[config.mk]
export PLATFORM = ihp-sg13g2
export DESIGN_NAME = detector_ctrl
export DESIGN_NICKNAME = d
export VERILOG_FILES = /design/src/rtl/detector_ctrl.sv
export SDC_FILE = /design/constraint.sdc
export NUM_CORES = 1
export LEC_CHECK = 0
export ABC_AREA = 1
export CAP_MARGIN = 20
export CORE_MARGIN = 30
export CORE_UTILIZATION = 43
export CTS_CLUSTER_SIZE = 6
export DETAILED_ROUTE_END_ITERATION = 6
export DONT_BUFFER_PORTS = 1
export GPL_TIMING_DRIVEN = 0
export PLACE_DENSITY = 0.61
export SYNTH_ARGS = -nofsm -noshare
export SYNTH_HDL_FRONTEND = slang
export SYNTH_SLANG_ARGS = --single-unit
[constraint.sdc]
create_clock -name det_clk -period 1.5 [get_ports det_clk]
set_input_delay 0.15 -clock det_clk [delete_from_list [all_inputs] [get_ports det_clk]]
set_output_delay 0.15 -clock det_clk [all_outputs]
set_load 0.05 [all_outputs]
[src/rtl/detector_ctrl.sv]
`default_nettype none
// +----------------------------------------------------------------------------+
// | Module   : detector_ctrl                                                   |
// | Brief    : Arms the SDI timing detector core, qualifies its per-frame      |
// |            measurements into a format lock, and re-arms on loss/timeout.   |
// | Revision : 1.0 - initial release                                           |
// +----------------------------------------------------------------------------+
module detector_ctrl #(
    parameter int RST_CYCLES   = 100,
    parameter int TIMEOUT      = 4194304,
    parameter int LOCK_COUNT   = 3,
    parameter int UNLOCK_COUNT = 2,
    parameter int H_W          = 13,
    parameter int V_W          = 11
) (
    input  logic           det_clk,
    input  logic           det_rst_n,
    input  logic           enable_i,
    input  logic           meas_done_i,
    input  logic           meas_err_i,
    input  logic [H_W-1:0] meas_h_active_i,
    input  logic [V_W-1:0] meas_v_active_i,
    output logic           det_core_rst_o,
    output logic           locked_o,
    output logic [H_W-1:0] h_active_o,
    output logic [V_W-1:0] v_active_o,
    output logic           fmt_change_o,
    output logic           timeout_o
);

    localparam int c_RST_W   = $clog2(RST_CYCLES + 1);
    localparam int c_TMR_W   = $clog2(TIMEOUT);
    localparam int c_MATCH_W = $clog2(LOCK_COUNT + 1);
    localparam int c_MISS_W  = $clog2(UNLOCK_COUNT + 1);

    localparam logic [c_RST_W-1:0]   c_RST_LAST  = c_RST_W'(RST_CYCLES - 1);
    localparam logic [c_TMR_W-1:0]   c_TMR_LAST  = c_TMR_W'(TIMEOUT - 1);
    localparam logic [c_MATCH_W-1:0] c_LOCK_N    = c_MATCH_W'(LOCK_COUNT);
    localparam logic [c_MATCH_W-1:0] c_MATCH_ONE = c_MATCH_W'(1);
    localparam logic [c_MISS_W-1:0]  c_UNLOCK_N  = c_MISS_W'(UNLOCK_COUNT);

    localparam logic [1:0] c_IDLE    = 2'd0;
    localparam logic [1:0] c_RST_DET = 2'd1;
    localparam logic [1:0] c_ACQUIRE = 2'd2;
    localparam logic [1:0] c_LOCKED  = 2'd3;

    logic [1:0]           r_state;
    logic [c_RST_W-1:0]   r_rst_cnt;
    logic [c_TMR_W-1:0]   r_timer;
    logic [c_MATCH_W-1:0] r_match_cnt;
    logic [c_MISS_W-1:0]  r_miss_cnt;
    logic [H_W-1:0]       r_cand_h;
    logic [V_W-1:0]       r_cand_v;
    logic                 r_det_core_rst;
    logic                 r_locked;
    logic [H_W-1:0]       r_h_active;
    logic [V_W-1:0]       r_v_active;
    logic                 r_fmt_change;
    logic                 r_timeout;

    logic                 w_good;
    logic                 w_match;
    logic                 w_expire;
    logic [c_MATCH_W-1:0] w_match_inc;
    logic [c_MISS_W-1:0]  w_miss_inc;

    // A zero dimension means the core saw no usable video, so it is treated like an error.
    assign w_good      = meas_done_i & ~meas_err_i & (|meas_h_active_i) & (|meas_v_active_i);
    assign w_match     = w_good & (meas_h_active_i == r_cand_h) & (meas_v_active_i == r_cand_v);
    assign w_expire    = (r_timer == c_TMR_LAST) & ~meas_done_i;
    assign w_match_inc = r_match_cnt + 1'b1;
    assign w_miss_inc  = r_miss_cnt + 1'b1;

    always_ff @(posedge det_clk or negedge det_rst_n) begin
        if (!det_rst_n) begin
            r_state        <= c_IDLE;
            r_rst_cnt      <= '0;
            r_timer        <= '0;
            r_match_cnt    <= '0;
            r_miss_cnt     <= '0;
            r_cand_h       <= '0;
            r_cand_v       <= '0;
            r_det_core_rst <= 1'b1;
            r_locked       <= 1'b0;
            r_h_active     <= '0;
            r_v_active     <= '0;
            r_fmt_change   <= 1'b0;
            r_timeout      <= 1'b0;
        end else begin
            r_fmt_change <= 1'b0;
            r_timeout    <= 1'b0;
            if (!enable_i) begin
                r_state        <= c_IDLE;
                r_det_core_rst <= 1'b1;
                r_rst_cnt      <= '0;
                r_timer        <= '0;
                r_match_cnt    <= '0;
                r_miss_cnt     <= '0;
                if (r_state == c_LOCKED) begin
                    r_locked     <= 1'b0;
                    r_fmt_change <= 1'b1;
                end
            end else begin
                case (r_state)
                    c_IDLE: begin
                        r_det_core_rst <= 1'b1;
                        r_rst_cnt      <= '0;
                        r_state        <= c_RST_DET;
                    end
                    c_RST_DET: begin
                        if (r_rst_cnt == c_RST_LAST) begin
                            r_state        <= c_ACQUIRE;
                            r_det_core_rst <= 1'b0;
                            r_match_cnt    <= '0;
                            r_timer        <= '0;
                        end else begin
                            r_rst_cnt <= r_rst_cnt + 1'b1;
                        end
                    end
                    c_ACQUIRE: begin
                        if (meas_done_i) begin
                            r_timer <= '0;
                            if (w_good) begin
                                r_cand_h <= meas_h_active_i;
                                r_cand_v <= meas_v_active_i;
                                if ((r_match_cnt == '0) || w_match) begin
                                    if (w_match_inc == c_LOCK_N) begin
                                        r_state     <= c_LOCKED;
                                        r_locked    <= 1'b1;
                                        r_h_active  <= meas_h_active_i;
                                        r_v_active  <= meas_v_active_i;
                                        r_match_cnt <= '0;
                                        r_miss_cnt  <= '0;
                                    end else begin
                                        r_match_cnt <= w_match_inc;
                                    end
                                end else begin
                                    r_match_cnt <= c_MATCH_ONE;
                                end
                            end else begin
                                r_match_cnt <= '0;
                            end
                        end else if (w_expire) begin
                            r_timeout      <= 1'b1;
                            r_state        <= c_RST_DET;
                            r_det_core_rst <= 1'b1;
                            r_rst_cnt      <= '0;
                            r_timer        <= '0;
                            r_match_cnt    <= '0;
                        end else begin
                            r_timer <= r_timer + 1'b1;
                        end
                    end
                    c_LOCKED: begin
                        if (meas_done_i) begin
                            r_timer <= '0;
                            if (w_match) begin
                                r_miss_cnt <= '0;
                            end else if (w_miss_inc == c_UNLOCK_N) begin
                                r_locked       <= 1'b0;
                                r_fmt_change   <= 1'b1;
                                r_state        <= c_RST_DET;
                                r_det_core_rst <= 1'b1;
                                r_rst_cnt      <= '0;
                                r_miss_cnt     <= '0;
                            end else begin
                                r_miss_cnt <= w_miss_inc;
                            end
                        end else if (w_expire) begin
                            r_locked       <= 1'b0;
                            r_fmt_change   <= 1'b1;
                            r_timeout      <= 1'b1;
                            r_state        <= c_RST_DET;
                            r_det_core_rst <= 1'b1;
                            r_rst_cnt      <= '0;
                            r_timer        <= '0;
                            r_miss_cnt     <= '0;
                        end else begin
                            r_timer <= r_timer + 1'b1;
                        end
                    end
                    default: begin
                        r_state        <= c_IDLE;
                        r_det_core_rst <= 1'b1;
                    end
                endcase
            end
        end
    end

    assign det_core_rst_o = r_det_core_rst;
    assign locked_o       = r_locked;
    assign h_active_o     = r_h_active;
    assign v_active_o     = r_v_active;
    assign fmt_change_o   = r_fmt_change;
    assign timeout_o      = r_timeout;

endmodule
`default_nettype wire

==> impl_metrics.json, run 1 <==
{
  "firstDrtPassIters": 4,
  "peakVddDrop_v": 0.0193,
  "wirelength_um": 18000,
  "syn_area_per_cell_um2": 15.4,
  "avgViaCountPerCell": 5.98,
  "power.leakage_uw": 0.570,
  "ios": 57,
  "clk_path_buf_depth": 2,
  "dp_slack_ns": -0.515,
  "crit_family": "buffers and inverters",
  "metal2_usage_pct": 14.6,
  "fin_tns_setup_ns": -0.0923,
  "vias": 4007,
  "setup_viol": 12,
  "die_h_um": 196,
  "grt-busiest-layer": "Metal2",
  "area_growth_pct": 30.5,
  "violations": "fanout limit, setup timing",
  "placed_cell_area_um2": 8090,
  "cts.clk_slew.worst_paths_ns": 0.04,
  "tapcell.inserted": 0,
  "fmax_ghz": 0.659,
  "htreeDepth": 4,
  "antenna_found_initial": 0,
  "rows": 36,
  "slew_violations": 0,
  "cp_slowest_cell": "dlygate4sd3_1",
  "die-area_um2": 38600,
  "cp_slowest_stage_delay_ns": 0.40,
  "timing.final.ws_setup_ns": -0.0173,
  "clock_sinks": 87,
  "dpl.hpwl_um": 11100,
  "cap_violations": 0,
  "hold_depth": 3,
  "finClkSkew_ns": 0.0142,
  "period_minus_slack_ns": 1.52,
  "grtUsageTotal_pct": 5.87,
  "route.metal4.wl_um": 449,
  "cts_tree": "built",
  "coreArea_um2": 18500,
  "final_nets": 692,
  "yosysUniqueCellTypes": 30,
  "layout-drive-gt1-share_pct": 23.6,
  "relSlewSlack_pct": 86.0,
  "drcViolationCount": 0,
  "hold_violations": 0,
  "use_metal3_pct": 9.45,
  "insertion_delay_ns": 0.34,
  "wire_per_inst_um": 26.8,
  "cp_cell_sequence": "dlygate4sd3_1, inv_1, nor2_1, nor4_2, nand2_1, nor2_1, nand3_1, buf_2, nor3_2, nand2_2, buf_4, buf_8, buf_8, buf_16, nand2_1, o21ai_1",
  "rsz0062_at_grt": "yes",
  "fin_area_um2": 10400,
  "finalPower_uw": 6770,
  "p_per_area_nw_per_um2": 648,
  "use_metal4_pct": 0.0114,
  "crit_fanout": 8,
  "reg2reg_depth": 15,
  "grt.overflow.total": 0,
  "reg2reg_to": "h_active_o[7]",
  "end_kind": "flop",
  "finalCritPeriodShare_pct": 101,
  "wl_metal2_um": 9820,
  "r2r_start": "r_cand_v[1]",
  "diodes": 0,
  "chipWidth_um": 196,
  "start_kind": "primary input",
  "grt_max_degree": 38,
  "port_buffers": 0,
  "antenna_left": 0,
  "hold_path_class": "in2reg",
  "grt_pass1_wl_um": 26000,
  "drv_fanout": 1,
  "cts-root-buf": "buf_4",
  "globalplace.congestion": 0.500,
  "syn_nets": 548,
  "critPathRequiredTime_ns": 1.72,
  "holdCritStartpoint": "meas_done_i",
  "final_cell_mix": "dfrbpq_1 (72), inv_1 (69), nand2_1 (68)",
  "initial_core_util_pct": 43.3,
  "status": "complete, but fails checks",
  "path_class": "in2reg",
  "grt_pass1_vias": 3865,
  "yosysSeqAreaShare_pct": 53.3,
  "critPathBufInv": 7,
  "tightest_slew_ns": 0.352,
  "synth_warnings": 1,
  "synthFlopType": "dfrbpq_1",
  "syn-cell-area_um2": 8000,
  "min_to": "r_timer[18]",
  "drt_iter0_markers": 212,
  "arrival_ns": 1.74,
  "r2r_slack_ns": -0.01,
  "final_common_cell": "dfrbpq_1",
  "synth_seq_cells": 87,
  "synthesis.instances": 519,
  "fillers": 1013,
  "wl_metal3_um": 7680,
  "cts-buffers-inserted": 17
}
final cells by class:
cell class / count / area (µm²) / area share [%]
Sequential cell: 87 / 4290 / 41.1
Multi-Input combinational cell: 341 / 3420 / 32.8
Buffer: 16 / 254 / 2.43
Clock inverter: 9 / 49.0 / 0.469
Timing Repair Buffer: 126 / 1600 / 15.3
Clock buffer: 17 / 392 / 3.75
Inverter: 74 / 439 / 4.21
tightest hold or removal path, cell delays in order:
cell and delay [ns]:
nor2_1 0.10, nand3_1 0.08, o21ai_1 0.04
stage by stage:
stage / cells / hold slack [ns] / util, %
finish: 670 / 0.0644 / 56.5
global route: 670 / 0.0423 / 56.5
CTS: 621 / -0.0623 / 52.1
detailed placement: 531 / 0.257 / 43.8
global placement: 519 / 0.254 / 43.3
floorplan: 519 / 0.247 / -
synth_stat cells, types with 2 or more instances:
master | number | area (µm²)
o21ai_1 | 43 | 390
a221oi_1 | 2 | 29.0
a21oi_1 | 21 | 191
a22oi_1 | 5 | 54.2
nand4_1 | 10 | 109
nand2b_1 | 2 | 18.1
nor4_1 | 5 | 54.4
inv_1 | 70 | 381
mux2_1 | 18 | 327
buf_8 | 2 | 47.2
xnor2_1 | 6 | 87.1
nand2_1 | 92 | 668
nor2b_1 | 6 | 54.4
xor2_1 | 5 | 72.6
nor2_1 | 66 | 479
dfrbpq_1 | 87 | 4260
nor2_2 | 2 | 21.8
inv_2 | 2 | 14.5
nor3_1 | 27 | 245
buf_1 | 9 | 65.3
nor3_2 | 3 | 49.0
nand2_2 | 6 | 65.3
nand3_1 | 18 | 163
inv_4 | 2 | 21.8
buf_4 | 5 | 72.6
cells by family (layout without fill, tap and decap cells):
family          Yosys count  in the layout  synth area share (%)
simple gates            239            239                  24.4
buf+inv                  91            242                  7.64
flops                    87             87                  53.3
compound gates           73             73                  8.64
mux                      18             18                  4.08
xor+xnor                 11             11                  2.00
repair_timing:
item	CTS	global route
endpoints found under the hold margin	85	2
pin swaps	18	42
resized for setup	49	91
setup endpoints to repair	55	71
setup buffers	27	37
hold buffers	38	1
power breakdown:
part           internal [µW]  switching [µW]  total (µW)
registers               3750             194        3940
logic                    624             744        1370
clock network            823             637        1460
worst max-delay path by stage:
| stage | from | endpoint | slack (ns) | depth (start not counted) |
|---|---|---|---|---|
| final | meas_v_active_i[5] | h_active_o[7] | -0.02 | 16 |
| after floorplan | r_timer[1] | r_rst_cnt[5] | 0.16 | 12 |
| after CTS | r_cand_h[0] | h_active_o[10] | -0.05 | 15 |
| after detailed placement | meas_h_active_i[9] | h_active_o[8] | -0.52 | 14 |
| after global placement | meas_h_active_i[9] | h_active_o[7] | -0.1 | 12 |
| after global routing | r_cand_v[1] | h_active_o[10] | -0.13 | 15 |
registers in the layout, summed over array words and instances (netlist names):
signal	flops
det_core_rst_o	1
fmt_change_o	1
h_active_o	13
locked_o	1
r_cand_h	13
r_cand_v	11
r_match_cnt	2
r_miss_cnt	2
r_rst_cnt	7
r_state	2
r_timer	22
timeout_o	1
v_active_o	11
layer usage:
layer,share of wire (%),vias to the layer above
Metal1,-,2058
Metal2,55,1857
Metal3,43,90
Metal4,2.5,2
Metal5,0.089,-
(Power assumes the default switching activity.)
==> run 2, diff against run 1 <==
--- a/config.mk
+++ b/config.mk
@@ -14,6 +14,7 @@
 export DONT_BUFFER_PORTS = 1
 export GPL_TIMING_DRIVEN = 0
 export PLACE_DENSITY = 0.61
+export RECOVER_POWER = 100
 export SYNTH_ARGS = -nofsm -noshare
 export SYNTH_HDL_FRONTEND = slang
 export SYNTH_SLANG_ARGS = --single-unit
==> impl_metrics.json, run 2 (synthesized netlist as in run 1, its figures left out) <==
{
  "cts-buffers-inserted": 17,
  "globalplace.congestion": 0.500,
  "path_class": "in2reg",
  "slew_violations": 0,
  "largest_reg_flops": 22,
  "insertion_delay_ns": 0.34,
  "vias": 4007,
  "htreeDepth": 4,
  "peakVddDrop_v": 0.0193,
  "swShare_pct": 23.2,
  "area_growth_pct": 30.3,
  "relSlewSlack_pct": 86.0,
  "seqPwrFrac_pct": 58.3,
  "cap_violations": 0,
  "dp_slack_ns": -0.515,
  "fillers": 1015,
  "violations": "fanout limit, setup timing",
  "coreArea_um2": 18500,
  "end_kind": "flop",
  "firstDrtPassIters": 4,
  "grt_max_degree": 38,
  "dpl.hpwl_um": 11100,
  "switchingPower_uw": 1570,
  "fin_util_pct": 56.4,
  "clock_sinks": 87,
  "drv_fanout": 1,
  "hold_violations": 0,
  "antenna_left": 0,
  "antenna_found_initial": 0,
  "grt_pass1_vias": 3865,
  "finalCritPeriodShare_pct": 101,
  "clk_path_buf_depth": 2,
  "timing.final.ws_setup_ns": -0.0194,
  "p_int_uw": 5190,
  "initial_core_util_pct": 43.3,
  "finClkSkew_ns": 0.0143,
  "hold_path_class": "in2reg",
  "status": "complete, but fails checks",
  "tightest_slew_ns": 0.352,
  "wire_per_inst_um": 26.8,
  "die-area_um2": 38600,
  "p_per_area_nw_per_um2": 648,
  "final_common_cell": "dfrbpq_1",
  "ios": 57,
  "crit_fanout": 8,
  "chipWidth_um": 196,
  "final_cell_mix": "dfrbpq_1 (72), inv_1 (70), nand2_1 (70)",
  "die_h_um": 196,
  "clockPowerShare_pct": 21.6,
  "diodes": 0,
  "cts.clk_slew.worst_paths_ns": 0.04,
  "drcViolationCount": 0,
  "finalPower_uw": 6760,
  "placed_cells": 531,
  "rsz0062_at_grt": "yes",
  "fin_cells": 670,
  "largest_register": "r_timer",
  "avgViaCountPerCell": 5.98,
  "power.leakage_uw": 0.570,
  "final_nets": 692,
  "p_comb_share_pct": 20.1,
  "critPathRequiredTime_ns": 1.72,
  "layout-drive-gt1-share_pct": 23.1,
  "grt_pass1_wl_um": 26000,
  "start_kind": "primary input",
  "cts_tree": "built",
  "setup_viol": 12,
  "port_buffers": 0,
  "tapcell.inserted": 0,
  "arrival_ns": 1.74,
  "cts-root-buf": "buf_4",
  "wirelength_um": 18000,
  "fmax_ghz": 0.658,
  "grtUsageTotal_pct": 5.87,
  "drt_iter0_markers": 212,
  "grt.overflow.total": 0,
  "rows": 36,
  "period_minus_slack_ns": 1.52
}
## run 2: path summary, 6_finish.rpt
kind / startpoint / end / slack, ns / cells after the start
setup / recovery: meas_v_active_i[5] / h_active_o[7] / -0.02 / 16
hold / removal: meas_done_i / r_timer[18] / 0.06 / 3
setup reg to reg: r_cand_v[1] / h_active_o[7] / -0.01 / 15
hold reg to reg: r_miss_cnt[1] / r_miss_cnt[1] / 0.29 / 1
max in group asynchronous: det_rst_n / r_timer[1] / 0.44 / 4
min in group asynchronous: det_rst_n / v_active_o[10] / 0.35 / 1
## run 2: through the flow
| stage | TNS (ns) | hold slack [ns] | cell area, µm² |
|---|---|---|---|
| 2_1_floorplan | 0 | 0.247 | 8000 |
| 3_3_place_gp | -1.97 | 0.254 | 8000 |
| 3_5_place_dp | -11.89 | 0.257 | 8090 |
| 4_1_cts | -0.672 | -0.0623 | 9620 |
| 5_1_grt | -4.19 | 0.0424 | 10400 |
| 6_report | -0.119 | 0.0645 | 10400 |
## run 2: cell type report
cell class / instances / area [µm²] / area share, %
plain buffers: 16 / 254 / 2.44
clock buffers: 17 / 392 / 3.76
clock inverters: 9 / 49.0 / 0.470
inverters: 74 / 434 / 4.16
multi-input cells: 341 / 3410 / 32.7
flip-flops and latches: 87 / 4290 / 41.1
repair buffers: 126 / 1600 / 15.3
## run 2: power groups by stage
stage,logic [µW],registers (µW),clock network [µW]
detailed placement,972,3950,0
finish,1360,3940,1460
floorplan,779,3910,0
global placement,941,3940,0
global route,1500,3960,1570
CTS,1180,3930,1490
## run 2: worst max-delay path, stage by stage
cell	delay (ns)
dlygate4sd3_1	0.40
inv_1	0.06
nor2_1	0.04
nor4_2	0.14
nand2_1	0.08
nor2_1	0.08
nand3_1	0.09
buf_2	0.10
nor3_2	0.09
nand2_2	0.09
buf_4	0.09
buf_8	0.07
buf_8	0.08
buf_16	0.07
nand2_1	0.05
o21ai_1	0.05
## run 2: per-layer routing
layer | vias to the layer above | GRT usage, % | routed length [µm]
Metal2 | 1859 | 14.6 | 9810
Metal1 | 2058 | - | -
Metal4 | 2 | 0.0114 | 448
Metal5 | - | 0 | 16
Metal3 | 88 | 9.45 | 7680
## run 2: repair_timing
item | 4_1_cts | 5_1_grt
setup endpoints to repair | 55 | 71
resized for setup | 49 | 91
pin swaps | 18 | 42
gates cloned | 0 | 0
setup buffers | 27 | 37
hold buffers | 38 | 1
hold endpoints to repair | 85 | 2
==> run 3, diff against run 2 <==
--- a/config.mk
+++ b/config.mk
@@ -13,7 +13,7 @@
 export DETAILED_ROUTE_END_ITERATION = 6
 export DONT_BUFFER_PORTS = 1
 export GPL_TIMING_DRIVEN = 0
-export PLACE_DENSITY = 0.61
+export PLACE_DENSITY = 0.7
 export RECOVER_POWER = 100
 export SYNTH_ARGS = -nofsm -noshare
 export SYNTH_HDL_FRONTEND = slang
==> impl_metrics.json, run 3 (synthesized netlist as in run 1, its figures left out) <==
{
  "coreArea_um2": 18500,
  "timing.final.ws_setup_ns": -0.0894,
  "cts-root-buf": "buf_4",
  "setup_viol": 33,
  "clk_path_buf_depth": 2,
  "cts_tree": "built",
  "clock_sinks": 87,
  "wirelength_um": 17000,
  "drv_fanout": 4,
  "drt_iter0_markers": 301,
  "p_per_area_nw_per_um2": 676,
  "diodes": 0,
  "final-seq-area_um2": 4280,
  "fin_cells": 629,
  "firstDrtPassIters": 4,
  "final_cell_mix": "dfrbpq_1 (78), nand2_1 (77), inv_1 (71)",
  "finalPower_uw": 6700,
  "layout-drive-gt1-share_pct": 20.5,
  "grt_pass1_wl_um": 25900,
  "cts.clk_slew.worst_paths_ns": 0.03,
  "peakVddDrop_v": 0.0213,
  "grtUsageTotal_pct": 5.82,
  "final_nets": 651,
  "dpl.hpwl_um": 11600,
  "tapcell.inserted": 0,
  "status": "complete, but fails checks",
  "cp_cell_sequence": "xnor2_1, nand3_1, nor3_2, nand2_1, nor2_2, nand3_1, buf_2, buf_1, buf_2, nand2_2, nand2_2, nand2_2, buf_8, buf_16, nor2_2, nand3_1, nand2_1",
  "fillers": 998,
  "period_minus_slack_ns": 1.59,
  "chipWidth_um": 196,
  "globalplace.congestion": 0.503,
  "cp_slowest_stage_delay_ns": 0.19,
  "slew_violations": 0,
  "finalCritPeriodShare_pct": 106,
  "wl_metal3_um": 6730,
  "die-area_um2": 38600,
  "fmax_ghz": 0.629,
  "grt_max_degree": 88,
  "relSlewSlack_pct": 56.4,
  "cts-buffers-inserted": 17,
  "htreeDepth": 4,
  "placed_cells": 531,
  "critPathRequiredTime_ns": 1.71,
  "hold_violations": 2,
  "cap_violations": 0,
  "violations": "hold timing, fanout limit, setup timing",
  "tightest_slew_ns": 1.09,
  "hold_path_class": "in2reg",
  "antenna_left": 0,
  "power.leakage_uw": 0.603,
  "vias": 3934,
  "arrival_ns": 1.80,
  "wire_per_inst_um": 27.1,
  "whs_ns": -0.0765,
  "rsz0062_at_grt": "yes",
  "area_growth_pct": 23.8,
  "finClkSkew_ns": 0.00570,
  "wl_metal2_um": 9560,
  "start_kind": "flop",
  "insertion_delay_ns": 0.33,
  "multi_input_area_um2": 3340,
  "port_buffers": 0,
  "path_class": "reg2reg",
  "largest_reg_flops": 22,
  "initial_core_util_pct": 43.3,
  "drcViolationCount": 0,
  "end_kind": "flop",
  "ios": 57,
  "rows": 36,
  "route.metal4.wl_um": 704,
  "largest_register": "r_timer",
  "antenna_found_initial": 0,
  "grt.overflow.total": 0,
  "avgViaCountPerCell": 6.25,
  "final_common_cell": "dfrbpq_1",
  "grt_pass1_vias": 3865,
  "die_h_um": 196,
  "cp_slowest_cell": "dfrbpq_2",
  "crit_fanout": 8
}
## run 3: changes by cell type in the layout (fill, tap and decap cells not counted), sizes merged
cell / previous run / this run
buf: 120 / 90
dlygate4sd3: 39 / 26
dlygate4sd2: 0 / 2
## run 3: where the power goes
| part | switching (µW) | internal [µW] |
|---|---|---|
| Combinational | 740 | 598 |
| Clock | 591 | 821 |
| Sequential | 193 | 3750 |
## run 3: path summary, 6_finish.rpt
path	slack [ns]	cells past startpoint	to	from
min in group asynchronous	0.63	1	v_active_o[0]	det_rst_n
worst min register to register	0.28	1	r_miss_cnt[1]	r_miss_cnt[1]
worst min-delay path	-0.08	2	r_cand_h[8]	meas_h_active_i[8]
worst max-delay path	-0.09	17	r_rst_cnt[4]	r_cand_v[9]
worst max register to register	-0.09	17	r_rst_cnt[4]	r_cand_v[9]
max in group asynchronous	0.50	1	h_active_o[1]	det_rst_n
## run 3: critical path: cells and delay by family, from the launching register on
| family | cells | cell delay, ns |
|---|---|---|
| flops | 1 | 0.19 |
| simple gates | 11 | 0.78 |
| xor+xnor | 1 | 0.09 |
| buf+inv | 5 | 0.40 |
## run 3: layer usage
metal   global-route usage (%)  vias to the layer above  share of wire, %
Metal4                   0.136                        5               4.1
Metal3                    8.44                      146                40
Metal5                       0                        -              0.17
Metal2                    15.5                     1813                56
Metal1                       -                     1970                 -
## run 3: cell type report
type,count,share of cell area [%]
Clock inverter,9,0.495
Timing Repair Buffer,85,11.4
Inverter,74,4.54
Sequential cell,87,43.2
Multi-Input combinational cell,341,33.7
Buffer,16,2.71
Clock buffer,17,3.96
## run 3: stage by stage
stage / hold slack [ns] / utilization, % / instance area, µm² / worst slack [ns] / TNS [ns]
after floorplan: 0.247 / - / 8000 / 0.156 / 0
after global placement: 0.254 / 43.3 / 8000 / -0.103 / -1.78
after detailed placement: 0.258 / 43.8 / 8090 / -0.515 / -11.79
after CTS: -0.101 / 51.3 / 9490 / -0.0640 / -0.575
after global routing: -0.113 / 53.6 / 9910 / -0.185 / -7.06
final: -0.0765 / 53.6 / 9910 / -0.0894 / -1.53
## run 3: timing repair
action / in CTS / in global routing
pin swaps: 24 / 39
setup buffers: 30 / 19
gates resized for setup: 58 / 69
hold endpoints to repair: 109 / 16
hold buffers: 27 / 3
setup endpoints to repair: 57 / 71
